`config.mk`:
```
export PLATFORM = ihp-sg13g2
export DESIGN_NAME = fp_cvt_arbiter
export DESIGN_NICKNAME = d
export VERILOG_FILES = /design/src/rtl/fp_cvt_arbiter_pkg.sv /design/src/rtl/fp_cvt_arbiter_rr_arbiter.sv /design/src/rtl/fp_cvt_arbiter.sv
export SDC_FILE = /design/constraint.sdc
export NUM_CORES = 1
export LEC_CHECK = 0
export BUFFER_PORTS_ARGS = -buffer_cell sg13g2_buf_4
export CORE_ASPECT_RATIO = 0.5
export CORE_MARGIN = 24
export CORE_UTILIZATION = 45
export DETAILED_ROUTE_END_ITERATION = 6
export PLACE_DENSITY = 0.75
export SLEW_MARGIN = 20
export SYNTH_ARGS = -nofsm -noshare
export SYNTH_HDL_FRONTEND = slang
export SYNTH_SLANG_ARGS = --single-unit
export TNS_END_PERCENT = 30
```
`constraint.sdc`:
```
create_clock -name clk -period 2.15 [get_ports clk]
set_clock_uncertainty 0.05 [all_clocks]
set_input_delay 0.215 -clock clk [delete_from_list [all_inputs] [get_ports clk]]
set_output_delay 0.215 -clock clk [all_outputs]
set_load 0.03 [all_outputs]
```
`src/rtl/fp_cvt_arbiter_pkg.sv`:
```
// Shared types and constants for the FP converter arbiter and related shared FP units.
package fp_cvt_pkg;

    localparam int FP_W            = 32;
    localparam int CVT_LAT_DEFAULT = 3;
    // Tag id is sized for the largest supported requester count (16).
    localparam int TAG_ID_W        = 4;

    typedef struct packed {
        logic                valid;
        logic [TAG_ID_W-1:0] id;
    } cvt_tag_t;

endpackage

```
`src/rtl/fp_cvt_arbiter_rr_arbiter.sv`:
```
// Reusable round-robin arbiter: one-hot grant plus index, pointer advances on accepted grants only.
module rr_arbiter #(
    parameter int N = 4,
    localparam int IDX_W = $clog2(N)
) (
    input  logic             clk,
    input  logic             rst_n,
    input  logic [N-1:0]     req,
    input  logic             advance,
    output logic [N-1:0]     grant,
    output logic [IDX_W-1:0] index
);

    logic [IDX_W-1:0] ptr;
    logic             found;
    int unsigned      pos;

    // Search begins one past the last winner so every requester gets a turn.
    always_comb begin
        grant = '0;
        index = '0;
        found = 1'b0;
        pos   = 0;
        for (int unsigned k = 0; k < N; k++) begin
            pos = (32'(ptr) + 32'd1 + k) % N;
            if (!found && req[pos]) begin
                found      = 1'b1;
                grant[pos] = 1'b1;
                index      = IDX_W'(pos);
            end
        end
    end

    always_ff @(posedge clk or negedge rst_n) begin
        if (!rst_n) begin
            ptr <= IDX_W'(N - 1);
        end else if (advance) begin
            ptr <= index;
        end
    end

endmodule

```
`src/rtl/fp_cvt_arbiter.sv`:
```
// Shares one pipelined FP-to-unsigned converter among NUM_REQ requesters with tag-routed results.
// Optional handshake/stall counters are built when FP_ARB_STATS_EN is defined.
module fp_cvt_arbiter
    import fp_cvt_pkg::*;
#(
    parameter int NUM_REQ     = 4,
    parameter int CVT_LATENCY = CVT_LAT_DEFAULT,
    parameter int ID_W        = 2
) (
    input  logic                  clk,
    input  logic                  areset,
    input  logic                  enable,
    input  logic [NUM_REQ-1:0]    req_valid,
    output logic [NUM_REQ-1:0]    req_ready,
    input  logic [32*NUM_REQ-1:0] req_data,
    output logic [31:0]           cvt_a,
    input  logic [31:0]           cvt_q,
    output logic [NUM_REQ-1:0]    resp_valid,
    output logic [ID_W-1:0]       resp_id,
    output logic [31:0]           resp_data,
    output logic                  busy
`ifdef FP_ARB_STATS_EN
    ,
    output logic [31:0]           stat_grants,
    output logic [31:0]           stat_stall
`endif
);

    localparam int IDX_W = $clog2(NUM_REQ);
    // Issue tag plus CVT_LATENCY+1 delay stages: the last stage lines up with cvt_q,
    // which trails cvt_a by one extra cycle for the converter's input sample.
    localparam int unsigned DEPTH = CVT_LATENCY + 2;

    logic [NUM_REQ-1:0] grant;
    logic [IDX_W-1:0]   gnt_idx;
    logic               handshake;
    logic [FP_W-1:0]    sel_data;
    cvt_tag_t           tag_pipe [DEPTH];
    cvt_tag_t           final_tag;

    assign handshake = enable && (req_valid != '0);
    assign req_ready = enable ? grant : '0;
    assign final_tag = tag_pipe[DEPTH-1];

    rr_arbiter #(.N(NUM_REQ)) u_rr (
        .clk     (clk),
        .rst_n   (areset),
        .req     (req_valid),
        .advance (handshake),
        .grant   (grant),
        .index   (gnt_idx)
    );

    always_comb begin
        sel_data = req_data[FP_W*int'(gnt_idx) +: FP_W];
    end

    always_ff @(posedge clk or negedge areset) begin
        if (!areset) begin
            cvt_a <= '0;
        end else if (handshake) begin
            cvt_a <= sel_data;
        end
    end

    always_ff @(posedge clk or negedge areset) begin
        if (!areset) begin
            for (int unsigned k = 0; k < DEPTH; k++) begin
                tag_pipe[k] <= '0;
            end
        end else begin
            tag_pipe[0].valid <= handshake;
            tag_pipe[0].id    <= TAG_ID_W'(gnt_idx);
            for (int unsigned k = 1; k < DEPTH; k++) begin
                tag_pipe[k] <= tag_pipe[k-1];
            end
        end
    end

    always_ff @(posedge clk or negedge areset) begin
        if (!areset) begin
            resp_valid <= '0;
            resp_id    <= '0;
            resp_data  <= '0;
        end else if (final_tag.valid) begin
            resp_valid <= NUM_REQ'(1) << final_tag.id;
            resp_id    <= final_tag.id[ID_W-1:0];
            resp_data  <= cvt_q;
        end else begin
            resp_valid <= '0;
        end
    end

    always_comb begin
        busy = |resp_valid;
        for (int unsigned k = 0; k < DEPTH; k++) begin
            busy = busy | tag_pipe[k].valid;
        end
    end

`ifdef FP_ARB_STATS_EN
    always_ff @(posedge clk or negedge areset) begin
        if (!areset) begin
            stat_grants <= '0;
            stat_stall  <= '0;
        end else begin
            if (handshake && (stat_grants != '1)) begin
                stat_grants <= stat_grants + 32'd1;
            end
            if ((req_valid != '0) && !handshake && (stat_stall != '1)) begin
                stat_stall <= stat_stall + 32'd1;
            end
        end
    end
`endif

endmodule
```
# Word-level counts from Yosys, hierarchy flattened
# Cells that the tools add are included.
# classes
n_shift	2
bitwise	8
addsub	4
n_reduce_logical	13
mux	29
magnitude_cmp	8
# ops
operator	count
128-bit by 8-bit indexed part select with 32-bit output	1
4-bit two-way mux	6
2-bit by 3-bit < comparator with 1-bit output (second input constant)	4
4-bit OR	3
1-bit two-way mux	11
1-bit binary-select mux with 2-bit select	4
1-bit demux with 2-bit select	4
2-bit by 1-bit greater-or-equal comparator with 1-bit output (second input constant)	4
1-bit logical AND	8
2-bit two-way mux	4
1-bit OR	5
2-bit by 1-bit adder with 2-bit output (second input constant)	2
2-bit adder (second input constant)	2
4-bit nonzero test	1
4-bit OR reduction	1
1-bit by 2-bit left shift with 4-bit output (first input constant)	1
1-bit zero test	3
# totals
word_cells	79
in_bits	167
ff_bits	87
output_inout_bits	75

# Depth between registers and ports, before layout
# Gate-level depths: netlist of run 1.
# logic_depth
depth_word	14
ltp_mapped	10
ltp_nobuf	6

# Hierarchy
# A second synthesis of run 1 with hierarchy kept.
# hier_totals
cells_unflattened	255
area_unflattened_um2	7553.3
# modules_own_cells
module	n_inst	area_per_inst_um2	cells_each
fp_cvt_arbiter	1	7096.1	218
rr_arbiter	1	457.2	37

# Worst setup path after synthesis of run 1
# No wires, ideal clock.
# synth_timing
path_type	input to register
from	input req_valid[3]
to	register cvt_a[0]
path_stages	10
arrival_time_ns	1.120
setup_time_ns	0.119
slack_ns	0.862
cell_sequence	buf_8 > nor2b_1 > buf_4 > nand3b_1 > buf_2 > a22oi_1 > buf_4 > buf_8 > mux2_1 > nand3_1
# synth_between
elab_chain_cells	13
elab_cells_between_ends	24
cone_classes	shift: 1; mux: 15; reduce/logical: 8
# synth_lines
element	line_no	source
start, declared	fp_cvt_arbiter.sv:13	input logic [NUM_REQ-1:0] req_valid,
1-bit binary-select mux with 2-bit select	fp_cvt_arbiter_rr_arbiter.sv:26	if (!found && req[pos]) begin
1-bit two-way mux (implied by the code)	fp_cvt_arbiter_rr_arbiter.sv:26	
1-bit two-way mux	fp_cvt_arbiter_rr_arbiter.sv:26	
1-bit zero test	fp_cvt_arbiter_rr_arbiter.sv:26	
1-bit logical AND	fp_cvt_arbiter_rr_arbiter.sv:26	
1-bit two-way mux	fp_cvt_arbiter_rr_arbiter.sv:26	
1-bit zero test	fp_cvt_arbiter_rr_arbiter.sv:26	
1-bit logical AND	fp_cvt_arbiter_rr_arbiter.sv:26	
1-bit two-way mux	fp_cvt_arbiter_rr_arbiter.sv:26	
1-bit zero test	fp_cvt_arbiter_rr_arbiter.sv:26	
1-bit logical AND	fp_cvt_arbiter_rr_arbiter.sv:26	
2-bit two-way mux	fp_cvt_arbiter_rr_arbiter.sv:26	
128-bit by 8-bit indexed part select with 32-bit output	fp_cvt_arbiter.sv:55	sel_data = req_data[FP_W*int'(gnt_idx) +: FP_W];
end signal, assigned	fp_cvt_arbiter.sv:62	cvt_a <= sel_data;
end, declared	fp_cvt_arbiter.sv:16	output logic [31:0] cvt_a,
# Parallel ways exist; a longest one is shown, timed or not. The select of a mux whose other input is x is not followed.
# A chain may end at the register's enable or synchronous reset.

# Worst setup path in the final report of run 1
# layout_timing
from	register u_rr.ptr[0]
to	register cvt_a[25]
# layout_between
elab_chain_cells	14
elab_cells_between_ends	26
cone_classes	add/sub: 4; shift: 1; mux: 15; reduce/logical: 6
# layout_lines
element	line_no	source
start, declared	fp_cvt_arbiter_rr_arbiter.sv:14	logic [IDX_W-1:0] ptr;
start signal, assigned	fp_cvt_arbiter_rr_arbiter.sv:36	ptr <= IDX_W'(N - 1);
start signal, assigned	fp_cvt_arbiter_rr_arbiter.sv:38	ptr <= index;
2-bit by 1-bit adder with 2-bit output *	fp_cvt_arbiter_rr_arbiter.sv:25	pos = (32'(ptr) + 32'd1 + k) % N;
parallel branches: the longest is 11 deep, another holds 2-bit by 1-bit adder with 2-bit output	n/a	
2-bit two-way mux *	fp_cvt_arbiter_rr_arbiter.sv:26	
128-bit by 8-bit indexed part select with 32-bit output *	fp_cvt_arbiter.sv:55	
# Every way passes the cells marked *. The select of a mux whose other input is x is not followed.

==> flow_summary_export.csv, run 1 <==
group,metric,value,unit
clock_network,cts_tree,"built",
synthesis,synth.top_cell.area_share,39.9,%
clock_network,max-clock-path-buffers,2,
place,place_congestion,0.523,
setup_path,worstPathMaxFanout,8,
die,num_tap_cells,0,
clock_network,clk_pin_slew_worst_setup_hold_paths,0.03,ns
run,drv.max_cap_violation_count,0,
global_routing,global_route.overflow_total,0,
die,fp-row-count,28,
place,setup_slack_after_placement,0.317,ns
finish,finalNonFillerCells,1004,
finish,drive_above_1_share,26.6,%
setup_path,startpoint_kind_of_the_worst_setup_timing_path,"flop",
synthesis,post_synth_main_area_contributors,"dfrbpq_1, o21ai_1, mux2_1, nand3_1, nand3b_1",
timing,report.final.setup_viol,0,
route,postRouteWirelength,31.3,mm
die,fp.dieW,266,um
clock_network,cts_buffers,17,
place,place_hpwl,25.9,mm
timing,rsz0062_at_grt,"false",
die,pin_count,242,
route,firstDrtPassIters,5,
timing,hold_viol_final,0,
synthesis,count_of_mapped_cells_out_of_synthesis,703,
global_routing,grt_use_total,9.74,%
timing,max-slew-margin-rel,79.9,%
status,failed_checks,"fanout limit",
die,die_h,157,um
hold_path,hold_path_class,"in -> reg",
finish,nets,1164,
synthesis,area_of_the_mapped_netlist,10700,um2
clock_network,postCtsHoldBufs,0,
synthesis,synth.ff_latch_count,87,
finish,final_util,65.6,%
route,drt.antenna.violating_nets,0,
route,drc,0,
clock_network,ctsResizeCount,0,
finish,flow.area_growth_from_synthesis,41.4,%
route,detail_route.vias_per_cell,6.18,
timing,min_period_over_period,87.5,%
route,routed-via-count,6206,
die,initial_utilization,46.4,%
synthesis,synth_fp_nets,870,
die,placeableCoreArea,23000,um2
synthesis,synth_cell_type_count,25,
timing,setup_slack,0.269,ns
synthesis,ys_warns,1,
global_routing,maximum_number_of_pins_on_one_net_before_global_route_repair,17,
clock_network,clk-insertion-delay-late,0.29,ns
global_routing,antenna_violations_before_repair,0,
place,numPlacedInstances,978,
place,portBuffers,241,
clock_network,postCtsSetupRepairBufs,0,
clock_network,cts_htree_levels,4,
power,ir_drop,7.19,mV
clock_network,clock_sink_count,87,
finish,n_antenna_cell,0,
power,p_per_area,414,nW/um2
synthesis,avgSynthCellArea,15.2,um2
power,power_leakage,624,nW
clock_network,clock-root-buffer,"buf_8",
timing,setup_total_negative_slack,0,ns
setup_path,arrival_time_worst_endpoint,1.99,ns
setup_path,cp.required,2.26,ns
timing,drv_fanout,1,
synthesis,synth_seq_area_share,39.9,%
timing,fmaxAchievable,0.532,GHz
setup_path,timing_worst_setup_path_type,"reg -> reg",
setup_path,crit_path_end_kind,"flop",
status,run_status,"complete, but fails checks",
global_routing,grt_pass1_wl,46.0,mm
synthesis,post-synth-top-area-cell,"dfrbpq_1",
timing,final_period_minus_worst_setup_slack,1.88,ns
route,drc_violation_total_after_the_first_tritonroute_iteration,539,
timing,worst-slew-pin-transition,0.504,ns
timing,final_max_slew_viol_count,0,
global_routing,grt_pass1_vias,6142,
route,routed_wire_length_per_instance,31.2,um
die,die_area,41700,um2
==> cell type report <==
type                       count  area (um2)
fill                        1166        7910
clock inverter                 9        49.0
clock buffer                  17         749
multi-input combinational    530        5590
sequential                    87        4260
inverter                       4        23.6
timing repair buffer         357        4430
==> synthesized netlist by cell type <==
master / number
inv_2: 1
a21oi_1: 36
or3_1: 1
nor3_1: 1
a221oi_1: 2
buf_2: 22
and2_1: 36
inv_1: 3
nand2_1: 38
mux2_1: 65
nor2b_1: 36
dfrbpq_1: 87
and3_1: 3
nand3_1: 98
buf_4: 10
nand2b_1: 1
o21ai_1: 133
buf_1: 44
a21o_1: 2
nor4_1: 2
buf_8: 6
or2_1: 3
nor2_1: 7
a22oi_1: 1
nand3b_1: 65
==> stage by stage <==
step / area [um2] / power, mW / hold WS, ns
3_5_place_dp: 14300 / 4.59 / 0.134
5_1_grt: 15100 / 6.51 / 0.00682
4_1_cts: 15100 / 6.28 / 0.0277
6_report: 15100 / 6.26 / 0.0551
2_1_floorplan: 10700 / 3.79 / 0.134
3_3_place_gp: 14300 / 4.54 / 0.135
==> worst max-delay path: stages, from the launching register on <==
cell,delay [ns]
dfrbpq_1,0.18
buf_1,0.13
and2_1,0.18
a221oi_1,0.45
buf_1,0.21
buf_1,0.10
buf_1,0.15
nand3b_1,0.11
mux2_1,0.11
nand3_1,0.07
==> placed cells by master (no fill, tap or decap), types with 3 or more instances in the layout <==
cell type / netlist / routed
nand3b_1: 65 / 65
and2_1: 36 / 36
buf_4: 10 / 242
a21oi_1: 36 / 36
o21ai_1: 133 / 133
nor2_1: 7 / 7
buf_8: 6 / 6
dfrbpq_1: 87 / 87
and3_1: 3 / 3
buf_16: 0 / 16
inv_1: 3 / 12
mux2_1: 65 / 65
nand3_1: 98 / 98
nor2b_1: 36 / 36
buf_1: 44 / 108
or2_1: 3 / 3
nand2_1: 38 / 38
==> logic make-up (layout without fill, tap and decap cells) <==
family	Yosys count	count (layout)	share of synthesized area (%)
simple gates	291	291	26.3
mux	65	65	11.0
compound gates	174	174	15.0
buf+inv	86	387	7.76
flops	87	87	39.9
==> metal layers <==
metal / wire, um / track usage (%) / vias up
Metal3: 11700 / 12.9 / 229
Metal2: 18400 / 27.7 / 2839
Metal4: 1220 / 0.224 / 0
Metal5: 0 / 0 / -
Metal1: - / - / 3138
==> sequential cells by signal, indices dropped and copies added (netlist names) <==
signal / cells
resp_data: 32
cvt_a: 32
resp_id: 2
tag_pipe: 12
final_tag: 3
u_rr.ptr: 2
resp_valid: 4
==> where the power goes <==
group / total [mW] / internal (mW) / switching [mW]
registers: 2.72 / 2.60 / 0.118
clock network: 1.68 / 1.13 / 0.559
logic: 1.85 / 0.901 / 0.954
total: 6.26 / 4.63 / 1.63
==> final timing paths <==
kind	from	to	slack, ns	cells after the start
setup / recovery	u_rr.ptr[0]	cvt_a[25]	0.27	9
hold / removal	cvt_q[14]	resp_data[14]	0.06	2
setup reg to reg	u_rr.ptr[0]	cvt_a[25]	0.27	9
hold reg to reg	tag_pipe[21]	tag_pipe[16]	0.13	0
max in group asynchronous	areset	cvt_a[20]	1.33	3
min in group asynchronous	areset	resp_data[2]	0.07	1
Note: power is estimated with default switching activity, not from simulation.
==> run 2, diff against run 1 <==
Settings changed: CORE_UTILIZATION 45 to 42, PLACE_DENSITY 0.75 to 0.8, SYNTH_HIERARCHICAL from default to 1.
Clock period 2.15 ns to 1.6 ns, I/O delays scaled along.
==> run 2 against run 1 <==
Compared with the run above:
- the flow still finishes with violations (fanout limit)
- critical path type unchanged
- sequential share of layout area increased by 6.9 points
- die area is 19% lower
- core utilization increased by 4.9 points
- global-route usage is 1.9 points lower
- flip-flop and latch count unchanged
- worst hold slack got worse by 0.043 ns
- largest power group unchanged
==> flow_summary_export.csv, run 2 <==
group,metric,value,unit
setup_path,worstSetupPathDepth,8,
setup_path,worstSetupStartpoint,"u_rr/ptr[0]",
setup_path,timing.reg2reg.setup_slack,0.16,ns
timing,hold_viol_final,0,
power,ir_drop,13.4,mV
clock_network,clock-root-buffer,"buf_8",
route,postRouteWirelength,20.7,mm
timing,setup_total_negative_slack,0,ns
clock_network,max-clock-path-buffers,2,
setup_path,cp_slowest_cell,"dfrbpq_1",
clock_network,postCtsHoldBufs,10,
finish,nets,724,
clock_network,clk-insertion-delay-late,0.29,ns
die,num_tap_cells,0,
clock_network,cts_htree_levels,4,
finish,layout_fillers,706,
synthesis,synth.top_cell.area_share,56.4,%
die,initial_utilization,43.9,%
status,run_status,"complete, but fails checks",
hold_path,hold_path_class,"in -> reg",
run,drv.max_cap_violation_count,0,
die,pin_count,242,
timing,report.final.setup_viol,0,
synthesis,synth_fp_nets,422,
place,place_congestion,0.570,
finish,layout.cells.most_common_list,"buf_4, dfrbpq_1, mux2_1",
setup_path,startpoint_kind_of_the_worst_setup_timing_path,"flop",
timing,rsz0062_at_grt,"false",
setup_path,critical-path-max-stage-delay,0.26,ns
power,post-layout-total-power,8.20,mW
die,fp-row-count,24,
setup_path,timing_worst_setup_path_type,"reg -> reg",
timing,worst-slew-pin-transition,0.239,ns
status,failed_checks,"fanout limit",
global_routing,global_route.overflow_total,0,
setup_path,regToRegEndpoint,"cvt_a[19]",
route,drc,0,
route,routed_wire_length_per_instance,36.6,um
setup_path,crit_path_end_kind,"flop",
setup_path,worst-r2r-cell-count,8,
clock_network,cts_buffers,17,
synthesis,synth_cell_type_count,24,
timing,drv_fanout,1,
route,drt.antenna.violating_nets,0,
synthesis,post_synth_main_area_contributors,"dfrbpq_1, mux4_1, mux2_1, buf_16, buf_8",
timing,final_max_slew_viol_count,0,
power,p_per_area,676,nW/um2
timing,max-slew-margin-rel,90.5,%
global_routing,grt_pass1_vias,3518,
die,die_h,143,um
synthesis,synth_top_flop_cell,"dfrbpq_1",
clock_network,postCtsSetupRepairBufs,0,
global_routing,maximum_number_of_pins_on_one_net_before_global_route_repair,17,
finish,drive_above_1_share,49.3,%
route,routed-via-count,3127,
synthesis,ys_warns,4,
route,drc_violation_total_after_the_first_tritonroute_iteration,239,
setup_path,arrival_time_worst_endpoint,1.56,ns
setup_path,worstPathMaxFanout,8,
timing,fmaxAchievable,0.694,GHz
setup_path,critPathTopFamily,"buffers and inverters",
setup_path,critPathCapture,"cvt_a[19]",
synthesis,count_of_mapped_cells_out_of_synthesis,255,
die,die_area,33900,um2
setup_path,critical_path_buf_inv_count,3,
setup_path,path_cells,"nand2_2, o21ai_1, a221oi_1, inv_1, buf_4, buf_8, mux4_1, mux2_1",
route,detail_route.vias_per_cell,5.54,
clock_network,clock_sink_count,87,
finish,reg_top3,"cvt_a x32, resp_data x32, tag_pipe x12",
die,placeableCoreArea,17200,um2
die,fp.dieW,238,um
finish,commonest_non_fill_non_tap_cell_in_the_layout,"buf_4",
synthesis,most_repeated_cell_in_the_gate_level_netlist_after_synthesis,"dfrbpq_1",
synthesis,post-synth-top-area-cell,"dfrbpq_1",
finish,flow.area_growth_from_synthesis,60.6,%
timing,min_period_over_period,90.1,%
synthesis,synth_seq_area_share,56.4,%
place,portBuffers,241,
finish,stdcell_area,12100,um2
global_routing,grt_pass1_wl,29.3,mm
setup_path,cp.required,1.72,ns
synthesis,avgSynthCellArea,29.6,um2
synthesis,synth.ff_latch_count,87,
setup_path,regToRegStartpoint,"u_rr/ptr[0]",
place,place_hpwl,17.7,mm
timing,final_period_minus_worst_setup_slack,1.44,ns
synthesis,synth.cells.most_frequent,"dfrbpq_1, mux2_1, mux4_1",
clock_network,cts_tree,"built",
hold_path,worst_hold_startpoint,"cvt_q[10]",
clock_network,clk_pin_slew_worst_setup_hold_paths,0.03,ns
finish,final_util,70.5,%
global_routing,grt_use_total,7.87,%
synthesis,area_of_the_mapped_netlist,7550,um2
global_routing,antenna_violations_before_repair,0,
route,firstDrtPassIters,4,
clock_network,ctsResizeCount,0,
finish,n_antenna_cell,0,
power,power_leakage,458,nW
place,dpl-instance-area,11000,um2
## run 2: cell count changes after synthesis, sizes merged, moves of 2 or more
cell    previous run  this run
nand3b            65         0
buf               82        17
a21o               2         0
nand3             98         1
and2              36         6
mux4               0        32
nor2b             36         0
or2                3         1
a21oi             36         4
inv                4         9
nand2             38         5
nor3               1         4
and3               3         0
o21ai            133         8
## run 2: cell type report
cell class / count / area, um2 / share of cell area, %
Clock inverter: 9 / 49.0 / 0.404
Sequential cell: 87 / 4260 / 35.1
Clock buffer: 17 / 749 / 6.18
Inverter: 9 / 59.9 / 0.494
Multi-Input combinational cell: 142 / 2840 / 23.4
Timing Repair Buffer: 300 / 4170 / 34.4
## run 2: worst register-to-register path, stage by stage, from the launching register on
cell and delay (ns):
dfrbpq_1 0.26, nand2_2 0.10, o21ai_1 0.06, a221oi_1 0.10, inv_1 0.11, buf_4 0.18
buf_8 0.14, mux4_1 0.23, mux2_1 0.11
## run 2: metal layers
| layer | GRT usage [%] | up-vias | wire [um] |
|---|---|---|---|
| Metal5 | 0 | - | 0 |
| Metal4 | 0 | 0 | 327 |
| Metal3 | 9.99 | 41 | 6920 |
| Metal2 | 23.3 | 1413 | 13400 |
| Metal1 | - | 1673 | - |
## run 2: where the power goes
group	switching, mW	internal [mW]	total [mW]
sequential	0.182	3.56	3.74
combinational	0.955	1.32	2.28
clock	0.679	1.51	2.19
## run 2: worst min-delay path by stage
| stage | endpoint | slack (ns) | cells past startpoint |
|---|---|---|---|
| after CTS | resp_data[17] | 0.0001 | 2 |
| after floorplan | final_tag[0] | 0.13 | 0 |
| after global placement | tag_pipe[5] | 0.13 | 0 |
| final | resp_data[10] | 0.01 | 2 |
| after global routing | resp_data[14] | 0.0005 | 2 |
| after detailed placement | tag_pipe[16] | 0.13 | 0 |
## run 2: cells by family after synthesis
group	count (synthesis)	share of synthesized area, %
compound gates	15	1.97
buf+inv	26	6.01
flops	87	56.4
mux	98	32.1
simple gates	29	3.53
## run 2: stage by stage
| stage | hold slack [ns] | instances | worst slack (ns) |
|---|---|---|---|
| 2_1_floorplan | 0.134 | 255 | 0.385 |
| 3_3_place_gp | 0.134 | 519 | 0.212 |
| 3_5_place_dp | 0.134 | 519 | 0.163 |
| 4_1_cts | 0.000107 | 555 | 0.175 |
| 5_1_grt | 0.000544 | 564 | 0.0315 |
| 6_report | 0.0125 | 564 | 0.159 |
